<file path="src/rtl/fifo_ctrl.sv">
// fifo_ctrl: pointer, occupancy and status control for a DEPTH-entry register-file FIFO.
// Strobes and addresses are combinational; the ack/err status is a Moore decode of a
// small FSM, so each request's status appears one cycle after the request.
module fifo_ctrl #(
  parameter int DEPTH = 32,
  localparam int AW = $clog2(DEPTH),
  localparam int CW = AW + 1
) (
  input  logic          clk,
  input  logic          reset,
  input  logic          wr_en,
  input  logic          rd_en,
  output logic          we,
  output logic [AW-1:0] wAddr,
  output logic          re,
  output logic [AW-1:0] rAddr,
  output logic [CW-1:0] data_count,
  output logic          full,
  output logic          empty,
  output logic          wr_ack,
  output logic          wr_err,
  output logic          rd_ack,
  output logic          rd_err
);

  typedef enum logic [2:0] {
    IDLE   = 3'b000,
    WRITE  = 3'b001,
    READ   = 3'b010,
    WRRD   = 3'b011,
    WR_ERR = 3'b100,
    RD_ERR = 3'b101
  } state_t;

  state_t        state, state_nxt;
  logic          opp, opp_nxt;   // opposite op completed alongside a rejected one
  logic [AW-1:0] head, tail;

  // Occupancy flags come from the count only; pointers are equal at both full and empty.
  assign full  = (data_count == CW'(DEPTH));
  assign empty = (data_count == '0);

  // Strobes are gated off during reset so no write/read reaches the storage.
  assign we    = wr_en & ~full  & ~reset;
  assign re    = rd_en & ~empty & ~reset;
  assign wAddr = tail;
  assign rAddr = head;

  // Pointers wrap naturally at 2**AW; occupancy tracks net writes minus reads.
  always_ff @(posedge clk or posedge reset) begin
    if (reset) begin
      head       <= '0;
      tail       <= '0;
      data_count <= '0;
    end else begin
      if (we) tail <= tail + 1'b1;
      if (re) head <= head + 1'b1;
      if (we && !re)      data_count <= data_count + 1'b1;
      else if (re && !we) data_count <= data_count - 1'b1;
    end
  end

  // Status FSM state and the opposite-op qualifier.
  always_ff @(posedge clk or posedge reset) begin
    if (reset) begin
      state <= IDLE;
      opp   <= 1'b0;
    end else begin
      state <= state_nxt;
      opp   <= opp_nxt;
    end
  end

  // Next state by request priority; outputs decoded from the current state.
  always_comb begin
    state_nxt = IDLE;
    opp_nxt   = 1'b0;
    if (we && re) begin
      state_nxt = WRRD;
    end else if (wr_en && full) begin
      state_nxt = WR_ERR;
      opp_nxt   = re;
    end else if (rd_en && empty) begin
      state_nxt = RD_ERR;
      opp_nxt   = we;
    end else if (we) begin
      state_nxt = WRITE;
    end else if (re) begin
      state_nxt = READ;
    end

    wr_ack = (state == WRITE) || (state == WRRD) || ((state == RD_ERR) && opp);
    rd_ack = (state == READ)  || (state == WRRD) || ((state == WR_ERR) && opp);
    wr_err = (state == WR_ERR);
    rd_err = (state == RD_ERR);
  end

endmodule

</file>
<file path="config.mk">
export PLATFORM = asap7
export DESIGN_NAME = fifo_ctrl
export DESIGN_NICKNAME = d
export VERILOG_FILES = /design/src/rtl/fifo_ctrl.sv
export SDC_FILE = /design/constraint.sdc
export NUM_CORES = 1
export LEC_CHECK = 0
export BUFFER_PORTS_ARGS = -buffer_cell BUFx2_ASAP7_75t_R
export CAP_MARGIN = 20
export CORE_MARGIN = 1
export CORE_UTILIZATION = 45
export CORNER = BC
export CTS_BUF_LIST = BUFx4_ASAP7_75t_R
export DETAILED_ROUTE_END_ITERATION = 16
export HOLD_SLACK_MARGIN = 6.0
export PLACE_DENSITY = 0.72
export RECOVER_POWER = 25
export SYNTH_ARGS = -nofsm -noshare
export SYNTH_HDL_FRONTEND = slang
export SYNTH_SLANG_ARGS = --single-unit
</file>
<file path="constraint.sdc">
# times in ps, capacitances in fF
create_clock -name clk -period 330 [get_ports clk]
set_input_delay 16.5 -clock clk [delete_from_list [all_inputs] [get_ports clk]]
set_output_delay 16.5 -clock clk [all_outputs]
set_load 2 [all_outputs]
</file>
Word-level counts from Yosys, hierarchy flattened

Index checks and enable logic that the tools add are counted.

Bits in writable memories: 0
Memories: 0
ROM bits: 0
Latch bits: 0
Register bits after elaboration: 20
Logic and storage cells: 47
Input bits: 4
Output and inout bits: 24

Add/subtract/negate cells: 4
Reductions and logical operators: 15
Mux-type cells: 10
Div/mod/pow operators: 0
Bitwise operators: 7
Shifts and indexed selects: 0
Multiply operators: 0
Order comparisons: 0
Eq/ne operators: 6

Operators by type and width:

| cell                                             | count |
|---|---|
| 2-to-1 mux 6 bit                                 | 2 |
| adder 5 x 1 -> 5 bit, second input constant      | 2 |
| 2-to-1 mux 3 bit                                 | 3 |
| logical AND 1 bit                                | 7 |
| adder 6 x 1 -> 6 bit, second input constant      | 1 |
| == test 3 x 2 -> 1 bit, second input constant    | 2 |
| == test 3 bit, second input constant             | 2 |
| == test 6 bit, second input constant             | 1 |
| zero test 6 bit                                  | 1 |
| subtractor 6 x 1 -> 6 bit, second input constant | 1 |
| AND 1 bit                                        | 4 |
| logical OR 1 bit                                 | 4 |
| 2-to-1 mux 2 bit                                 | 2 |
| == test 3 x 1 -> 1 bit, second input constant    | 1 |
| 2-to-1 mux 1 bit                                 | 3 |
| inverter 1 bit                                   | 3 |
| zero test 1 bit                                  | 2 |
| nonzero test 2 bit                               | 1 |

Logic depth before layout (Yosys ltp)

Gate-level depths: netlist of run 1.

Depth in word-level cells: 9
Gate-level depth with buffers: 12
Depth with buffers taken out: 11

Least setup slack after synthesis of run 1

OpenSTA, ideal clock, no wires.

Path type: reg2reg
From: reg data_count[2]
To: reg data_count[4]
Clock period less this slack: 283.5 ps
Stages on the path, launching flop included: 12
Library setup time: 15.3 ps
Arrival: 268.1 ps
Data required time: 314.7 ps
Slack: 46.5 ps
Buffers on the path: 1
Path through: DFFASRHQNx1 AND5x2 AND2x4 OR3x2 INVx3 BUFx6f NOR2x1 INVx1 FAx1 OR5x1 AO21x1 XNOR2x1

Longest elaborated chain between the ends: 7
Elaborated cells on any way between the ends: 17
Those cells by class: 2 x add/sub; 1 x eq/ne; 2 x mux; 6 x bitwise; 6 x reduce/logical

Ends and longest elaborated chain:

| item                                                          | line | text |
|---|---|---|
| from (decl)                                                   | 17   | `output logic [CW-1:0] data_count,` |
| from (signal assigned)                                        | 58   | `if (we && !re) data_count <= data_count + 1'b1;` |
| from (signal assigned)                                        | 59   | `else if (re && !we) data_count <= data_count - 1'b1;` |
| zero test 6 bit *                                             | 41   | `assign empty = (data_count == '0);` |
| net empty                                                     | 19   | `output logic empty,` |
| inverter 1 bit *                                              | 45   | `assign re = rd_en & ~empty & ~reset;` |
| AND 1 bit * (2 in a row)                                      | 45   |  |
| net re                                                        | 15   | `output logic re,` |
| zero test 1 bit                                               | 58   |  |
| logical AND 1 bit                                             | 58   |  |
| 2-to-1 mux 6 bit / nonzero test 2 bit (equally long branches) | n/a  |  |

Mark *: on every way through the listed nets, which the timed path passes. The rest lies on a longest branch. The select of a mux whose other input is x is not followed.
A chain may end at the register's enable or synchronous reset.

Final worst setup path of run 1

From: reg data_count[2]
To: reg data_count[4]

Longest elaborated chain between the ends: 7
Elaborated cells on any way between the ends: 17
Those cells by class: 2 x add/sub; 1 x eq/ne; 2 x mux; 6 x bitwise; 6 x reduce/logical

Ends and longest elaborated chain:

| item |
|---|
| parallel branches: the longest is 7 deep, another holds subtractor 6 x 1 -> 6 bit |

Parallel ways; which one is timed is not known. The select of a mux whose other input is x is not followed.

==> results of run 1 <==
## repair_timing
item | in CTS | in global routing
hold buffers | 6 | 0
hold endpoints to repair | 24 | 0
resized for setup | 0 | 0
## how the worst max path moves through the flow
stage / startpoint / end / slack, ps
after floorplan: data_count[2]$_DFFE_PP0P_ / data_count[4]$_DFFE_PP0P_ / 47
after global placement: data_count[2]$_DFFE_PP0P_ / data_count[4]$_DFFE_PP0P_ / 45
after detailed placement: data_count[2]$_DFFE_PP0P_ / data_count[4]$_DFFE_PP0P_ / 39
after CTS: data_count[2]$_DFFE_PP0P_ / data_count[4]$_DFFE_PP0P_ / 37
after global routing: data_count[2]$_DFFE_PP0P_ / data_count[4]$_DFFE_PP0P_ / 28
final: data_count[2]$_DFFE_PP0P_ / data_count[4]$_DFFE_PP0P_ / 34
## layout make-up
type | count | area (um2)
Clock buffer | 3 | 0.306
Clock inverter | 1 | 0.0583
Fill cell | 178 | 12.8
Inverter | 27 | 1.21
Multi-Input combinational cell | 60 | 7.13
Sequential cell | 20 | 7.58
Tap cell | 42 | 1.22
Tie cell | 20 | 0.875
Timing Repair Buffer | 34 | 2.48
## worst max-delay path, stage by stage (launching register included)
cell and delay, ps:
DFFASRHQNx1 60, AND5x2 36, AND2x4 18, OR3x2 32, INVx3 16, NOR2x1 17, INVx1 13, FAx1 25
OR5x1 37, AO21x1 19, XNOR2x1 9
## state kept, by name, indices dropped and copies added, names as in the netlist
signal and cells:
rAddr 5, wAddr 5, state 3, data_count 6
opp 1
## logic make-up (layout without fill, tap and decap cells)
logic type	after synthesis	count (layout)	synth area share [%]
simple gates	30	30	19.1
compound gates	15	15	9.64
fa+ha+maj	1	1	1.26
other cells	1	20	0.270
flops	20	20	46.8
buf+inv	29	65	8.83
xor+xnor	14	14	14.1
## synthesized netlist by cell type (all sizes together), types with 2 or more instances
master and number:
AND5 2, BUF 2, AND3 5, AO21 10
AND2 7, NOR2 3, OR4 2, OR5 3
DFFASRHQN 20, INV 27, OR3 3, XNOR2 13
AND4 3
## layer usage
metal,global-route usage [%],routed length (um),vias up
M1,-,-,433
M2,11.1,97,619
M3,12.9,153,52
M4,1.89,22,17
M5,3.03,17,0
M6,0,0,0
M7,0,0,-
## per-stage QoR
step / util (%) / total power, mW / hold WS (ps) / std cells
after floorplan: - / 0.353 / 11.8 / 129
after global placement: 59.6 / 0.411 / 29.4 / 197
after detailed placement: 59.6 / 0.414 / 30.4 / 197
after CTS: 62.0 / 0.467 / 14.0 / 207
after global routing: 61.9 / 0.482 / 14.7 / 207
final: 61.9 / 0.464 / 14.5 / 207
## report_power, final
part	internal, mW	switching, mW
registers	0.144	0.0417
clock network	0.0229	0.0290
logic	0.121	0.105
==> flow_metrics.tcl, run 1 <==
set metrics [dict create \
    grt_max_degree 22 \
    final_layout_size_suffix_gt1_share_pct 38.8 \
    die_h_um 8.00 \
    period_share_pct 89.6 \
    grt_use_total_pct 5.90 \
    synth_area_leader_cell "DFFASRHQNx1" \
    first_iter_violations 56 \
    dp_hpwl_um 225 \
    syn_inst 110 \
    p_leak_nw 10.2 \
    die_area_um2 63.9 \
    via_per_inst 5.42 \
    ys_warn_count 1 \
    grt-ovfl-total 0 \
    preCtsSetupSlack_ps 39.2 \
    numCtsBuffers 3 \
    start_util_pct 48.1 \
    fmax_ghz 3.38 \
    rsz0062_at_grt "false" \
    ant_nets 0 \
    start_kind "flop" \
    clk_latency_ps 39 \
    cp.required_ps 357 \
    drc 0 \
    grt_pass1_wl_um 494 \
    core_um2 33.7 \
    io_buffers 27 \
    max-slew-margin-rel_pct 79.2 \
    placed_area_um2 20.1 \
    skew_ps 1.69 \
    ctsHtreeMaxLevel 1 \
    synth_seq_cells 20 \
    worst_setup_path_end_kind "flop" \
    clkSinkCount 20 \
    tns_ps 0 \
    routedWlPerCell_um 1.40 \
    status "finished, final reports clean" \
    clk_pin_slew_ps 17 \
    synth_area_leaders "DFFASRHQNx1 47%, XNOR2x2 11%, INVx1 7.0%, AO21x1 5.4%, AND2x2 3.2%" \
    ff2ff_path_depth 10 \
    hp-start "rd_en" \
    vias 1121 \
    fin_ws_ps 34.4 \
    critPathArrivalTime_ps 323 \
    syn_area_per_cell_um2 0.147 \
    ios 28 \
    yosys.area.top_type_share_pct 46.8 \
    gp_congestion 0.504 \
    cap_violations 0 \
    crit_type "reg -> reg" \
    ir_drop_v 0.00483 \
    synthFlopType "DFFASRHQNx1" \
    layout_common_cells "34 x BUFx2, 26 x INVx1, 20 x DFFASRHQNx1, 20 x TIEHIx1, 11 x XNOR2x2" \
    hp-class "in -> reg" \
    final_common_cell "BUFx2" \
    cts_tree "built" \
    syn_area_um2 16.2 \
    grt_pass1_vias 1143 \
    postSynth.asyncResetShare_pct 100 \
    netlist-cell-type-count 29 \
    postCtsSetupBuffers 0 \
    p_per_area_mw_per_mm2 22200 \
    finalMaxSlewViolations 0 \
    clock-root-buffer "BUFx4" \
    final_nets 171 \
    fp.dieW_um 8.00 \
    finalCriticalPeriod_ps 296 \
    finish.instance_area_um2 20.9 \
    rrSetupSlack_ps 34 \
    final-hold-violation-count 0 \
    min_path_cells 4 \
    syn2layout_area_growth_pct 28.9 \
    clockBufferDepth 2 \
    regToRegEndpoint "data_count[4]$_DFFE_PP0P_" \
    ys_seq_area_share_pct 46.8 \
    rows 21 \
    holdPathEnd "opp$_DFF_PP0_" \
    diodes 0 \
    firstDrtPassIters 2 \
    final-setup-viol-count 0 \
    path_max_fanout 11 \
    wirelength_um 290 \
    worstReg2RegStart "data_count[2]$_DFFE_PP0P_" \
    worst_pin_slew_ps 66.5 \
]
Note: power is estimated with default switching activity, not from simulation.
==> run 2, diff against run 1 <==
--- a/config.mk
+++ b/config.mk
@@ -8,12 +8,12 @@
 export BUFFER_PORTS_ARGS = -buffer_cell BUFx2_ASAP7_75t_R
 export CAP_MARGIN = 20
 export CORE_MARGIN = 1
-export CORE_UTILIZATION = 45
+export CORE_UTILIZATION = 50
 export CORNER = BC
 export CTS_BUF_LIST = BUFx4_ASAP7_75t_R
 export DETAILED_ROUTE_END_ITERATION = 16
 export HOLD_SLACK_MARGIN = 6.0
-export PLACE_DENSITY = 0.72
+export PLACE_DENSITY = 0.78
 export RECOVER_POWER = 25
 export SYNTH_ARGS = -nofsm -noshare
 export SYNTH_HDL_FRONTEND = slang
==> run 2 against run 1 <==
Net effect: fmax decreased by 0.48%; clock power about the same; total power is essentially flat; critical path depth is the same; clock-buffer cell count unchanged; flip-flop and latch count unchanged; highest routed layer unchanged.
==> flow_metrics.tcl, run 2 (synthesized netlist as in run 1, its figures left out) <==
set metrics [dict create \
    gp_congestion 0.505 \
    grt_use_total_pct 6.21 \
    first_iter_violations 32 \
    cp_slowest_stage_delay_ps 60 \
    crit_start "data_count[2]$_DFFE_PP0P_" \
    numCtsBuffers 3 \
    clock-root-buffer "BUFx4" \
    clk_pin_slew_ps 18 \
    tns_ps 0 \
    skew_ps 2.33 \
    ir_drop_v 0.0108 \
    ctsHtreeMaxLevel 1 \
    cap_violations 0 \
    cts_tree "built" \
    regToRegEndpoint "data_count[4]$_DFFE_PP0P_" \
    fin_util_pct 68.6 \
    crit_type "reg -> reg" \
    grt_max_degree 22 \
    postCtsSetupBuffers 0 \
    start_util_pct 53.4 \
    path_max_fanout 11 \
    crit_slowest_cell "DFFASRHQNx1" \
    grt-ovfl-total 0 \
    clk_latency_ps 39 \
    cp.required_ps 356 \
    wirelength_um 280 \
    via_per_inst 5.51 \
    core_um2 30.3 \
    rows 20 \
    start_kind "flop" \
    critPathArrivalTime_ps 323 \
    final_common_cell "BUFx2" \
    crit_path_end "data_count[4]$_DFFE_PP0P_" \
    routedWlPerCell_um 1.37 \
    dp_cells 195 \
    ant_nets 0 \
    hp-class "in -> reg" \
    placed_area_um2 20.0 \
    io_buffers 27 \
    path_cells "AND5x2, AND2x4, OR3x2, INVx3, NOR2x1, INVx1, FAx1, OR5x1, AO21x1, XNOR2x1" \
    fmax_ghz 3.37 \
    worst_pin_slew_ps 67.0 \
    rsz0062_at_grt "false" \
    final-setup-viol-count 0 \
    grt_pass1_vias 1109 \
    power_mw 0.464 \
    regMostFlops "data_count" \
    grt_pass1_wl_um 477 \
    finalMaxSlewViolations 0 \
    drc 0 \
    worst_setup_path_end_kind "flop" \
    dp_hpwl_um 218 \
    firstDrtPassIters 2 \
    largest_reg_flops 6 \
    finish.instance_area_um2 20.8 \
    layout_common_cells "34 x BUFx2, 26 x INVx1, 20 x DFFASRHQNx1, 20 x TIEHIx1, 11 x XNOR2x2" \
    syn2layout_area_growth_pct 28.6 \
    finalCriticalPeriod_ps 297 \
    final_nets 171 \
    vias 1130 \
    die_h_um 7.69 \
    fin_ws_ps 33.0 \
    period_share_pct 90.0 \
    preCtsSetupSlack_ps 37.1 \
    n_fill_cell 172 \
    fp.dieW_um 7.69 \
    ios 28 \
    p_leak_nw 10.2 \
    final_layout_size_suffix_gt1_share_pct 38.8 \
    final_cells 205 \
    p_per_area_mw_per_mm2 22300 \
    clkSinkCount 20 \
    ff2ff_path_depth 10 \
    worstReg2RegStart "data_count[2]$_DFFE_PP0P_" \
    max-slew-margin-rel_pct 79.1 \
    rrSetupSlack_ps 33 \
    status "finished, final reports clean" \
    diodes 0 \
    die_area_um2 59.1 \
    final-hold-violation-count 0 \
    hold_ws_ps 14.6 \
    clockBufferDepth 2 \
]
==> run 2: cell counts in the layout (fill, tap and decap cells not counted) <==
No cell type changed its count.
==> run 2: worst max-delay path, delay by kind of cell (launching register included) <==
kind                     cells  cell delay [ps]
AND/OR/NAND/NOR              5              138
AO/OA/AOI/OAI                1               19
flip-flops                   1               60
adder cells (fa/ha/maj)      1               25
XOR/XNOR                     1                9
buffers and inverters        2               30
==> run 2: routing by layer <==
metal	global-route usage (%)	part of all wire (%)	wire length, um
M6	0	0	0
M3	13.4	52	146
M4	2.40	11	31
M2	12.4	32	90
M5	1.95	4.3	12
M7	0	0	0
==> run 2: report_power, final <==
part | internal, mW | total (mW) | switching (mW)
registers | 0.144 | 0.186 | 0.0420
logic | 0.121 | 0.227 | 0.105
clock network | 0.0229 | 0.0517 | 0.0288
==> run 2: how the worst min path moves through the flow <==
| stage | start | to | slack (ps) | cells past startpoint |
|---|---|---|---|---|
| final | rd_en | opp$_DFF_PP0_ | 15 | 4 |
| after global routing | wr_en | opp$_DFF_PP0_ | 15 | 4 |
| after CTS | rd_en | opp$_DFF_PP0_ | 14 | 4 |
| after detailed placement | wr_en | state[1]$_DFF_PP0_ | 29 | 2 |
| after global placement | wr_en | state[1]$_DFF_PP0_ | 29 | 2 |
| after floorplan | wr_en | state[1]$_DFF_PP0_ | 12 | 1 |
==> run 2: cell type report <==
type                    count  area [um2]  area share (%)
repair buffers             34        2.48            11.9
inverters                  27        1.21            5.82
flip-flops and latches     20        7.58            36.4
tie cells                  20       0.875            4.20
clock buffers               3       0.306            1.47
multi-input cells          60        7.13            34.3
well taps                  40        1.17            5.61
clock inverters             1      0.0583           0.280
==> run 2: timing repair <==
| item | 4_1_cts | 5_1_grt |
|---|---|---|
| hold buffers | 6 | 0 |
| gates resized for setup | 0 | 0 |
| endpoints found under the hold margin | 24 | 0 |
==> run 3, diff against run 2 <==
--- a/config.mk
+++ b/config.mk
@@ -12,6 +12,7 @@
 export CORNER = BC
 export CTS_BUF_LIST = BUFx4_ASAP7_75t_R
 export DETAILED_ROUTE_END_ITERATION = 16
+export GPL_TIMING_DRIVEN = 0
 export HOLD_SLACK_MARGIN = 6.0
 export PLACE_DENSITY = 0.78
 export RECOVER_POWER = 25
==> run 3 against run 2 <==
Net effect: flip-flop and latch count unchanged; non-clock buffer count unchanged; clock power down 2%; clock-buffer cell count unchanged; via count down 4.5%; first-iteration DRC count down 59%; clock skew down 0.31 ps; critical path type unchanged; critical endpoint unchanged; largest power group unchanged; highest routed layer unchanged.
==> flow_metrics.tcl, run 3 (synthesized netlist as in run 1, its figures left out) <==
set metrics [dict create \
    status "finished, final reports clean" \
    routedLengthm2_um 91 \
    final_layout_size_suffix_gt1_share_pct 38.8 \
    cp_num_buf_inv 3 \
    drc 0 \
    cp_top_family "simple AND/OR/NAND/NOR gates" \
    via_per_inst 5.26 \
    grt_use_total_pct 5.86 \
    power.internal_mw 0.289 \
    cap_violations 0 \
    regMostFlops "data_count" \
    core_um2 30.3 \
    cts_tree "built" \
    firstDrtPassIters 2 \
    finalMaxSlewViolations 0 \
    cp_slowest_stage_delay_ps 59 \
    vias 1079 \
    p_per_area_mw_per_mm2 22100 \
    p_leak_nw 10.3 \
    clk_pin_slew_ps 17 \
    switching_share_pct 37.5 \
    crit_slowest_cell "DFFASRHQNx1" \
    rows 20 \
    largest_reg_flops 6 \
    hold_buffers 5 \
    final-hold-violation-count 0 \
    first_iter_violations 13 \
    grt_pass1_vias 1098 \
    routedWlPerCell_um 1.28 \
    numCtsBuffers 3 \
    p_clk_share_pct 11.0 \
    final-setup-viol-count 0 \
    tns_ps 0 \
    worst_setup_path_end_kind "flop" \
    die_area_um2 59.1 \
    ant_nets 0 \
    grt-ovfl-total 0 \
    ir_drop_v 0.0102 \
    clk_latency_ps 39 \
    path_cells "AND5x2, AND2x4, OR3x2, INVx3, BUFx6f, NOR2x1, INVx1, FAx1, OR5x1, AO21x1, XNOR2x1" \
    cts-resized-gates 0 \
    multiInputGateArea_um2 7.13 \
    n_fill_cell 169 \
    postCtsSetupBuffers 0 \
    final_nets 171 \
    grt_pass1_wl_um 460 \
    wl_m4_um 26 \
    sequentialPowerShare_pct 40.2 \
    comb_power_share_pct 48.8 \
    wirelength_um 263 \
    clock-root-buffer "BUFx4" \
    gp_congestion 0.492 \
    worst_pin_slew_ps 127 \
    grt_max_degree 23 \
    dp_cells 196 \
    ctsHtreeMaxLevel 1 \
    start_kind "flop" \
    rsz0062_at_grt "false" \
    diodes 0 \
    final_common_cell "BUFx2" \
    dp_hpwl_um 213 \
    fp.dieW_um 7.69 \
    syn2layout_area_growth_pct 29.0 \
    skew_ps 2.03 \
    finalCriticalPeriod_ps 301 \
    crit_type "reg -> reg" \
    clockBufferDepth 2 \
    wl_m3_um 135 \
    cp.required_ps 356 \
    critPathArrivalTime_ps 327 \
    switching_power_mw 0.173 \
    final_cells 205 \
    clkSinkCount 20 \
    layout_common_cells "33 x BUFx2, 26 x INVx1, 20 x DFFASRHQNx1, 20 x TIEHIx1, 11 x XNOR2x2" \
    start_util_pct 53.4 \
    period_share_pct 91.3 \
    fmax_ghz 3.32 \
    max-slew-margin-rel_pct 60.2 \
    ios 28 \
    die_h_um 7.69 \
    regArea_um2 7.58 \
    path_max_fanout 10 \
    io_buffers 27 \
    hp-class "in -> async" \
]
[run 3: power by group through the flow]
stage,clock (mW),sequential [mW],combinational [mW]
floorplan,0,0.183,0.170
global placement,0,0.187,0.223
detailed placement,0,0.188,0.225
CTS,0.0512,0.186,0.228
global route,0.0541,0.190,0.236
finish,0.0508,0.186,0.225
[run 3: final timing paths]
check | from | endpoint | slack [ps] | depth (start not counted)
max in group asynchronous | reset | rAddr[3]$_DFFE_PP0P_ | 300 | 2
min reg2reg | data_count[5]$_DFFE_PP0P_ | data_count[5]$_DFFE_PP0P_ | 46 | 1
max reg2reg | data_count[2]$_DFFE_PP0P_ | data_count[4]$_DFFE_PP0P_ | 29 | 11
min | reset | data_count[4]$_DFFE_PP0P_ | 10 | 2
max | data_count[2]$_DFFE_PP0P_ | data_count[4]$_DFFE_PP0P_ | 29 | 11
min in group clk | rd_en | opp$_DFF_PP0_ | 15 | 4
[run 3: layout make-up]
cell class / instances / area share, %
Sequential cell: 20 / 36.3
Buffer: 2 / 1.05
Inverter: 27 / 5.80
Tap cell: 40 / 5.59
Timing Repair Buffer: 32 / 11.2
Multi-Input combinational cell: 60 / 34.1
Clock buffer: 3 / 1.47
Tie cell: 20 / 4.19
Clock inverter: 1 / 0.279
[run 3: stage by stage]
stage               power, mW  hold slack, ps  area, um2  util, %  setup WS (ps)
floorplan               0.353            11.8       17.0        -           46.5
global placement        0.409            29.0       20.1     66.4           33.4
detailed placement      0.413            30.1       20.1     66.4           32.9
CTS                     0.465            11.3       20.9     68.8           29.0
global route            0.480            14.2       20.9     68.8           18.7
finish                  0.462            10.2       20.9     68.8           28.7
[run 3: per-layer routing]
metal | global-route usage, % | vias up | part of all wire, %
M1 | - | 433 | -
M2 | 11.9 | 580 | 35
M3 | 12.4 | 51 | 51
M4 | 2.40 | 15 | 9.9
M5 | 1.95 | 0 | 3.8
M6 | 0 | 0 | 0
M7 | 0 | - | 0
[run 3: worst reg2reg max path, stage by stage (launching register included)]
cell,delay (ps)
DFFASRHQNx1,59
AND5x2,37
AND2x4,18
OR3x2,33
INVx3,10
BUFx6f,16
NOR2x1,13
INVx1,12
FAx1,25
OR5x1,36
AO21x1,19
XNOR2x1,10
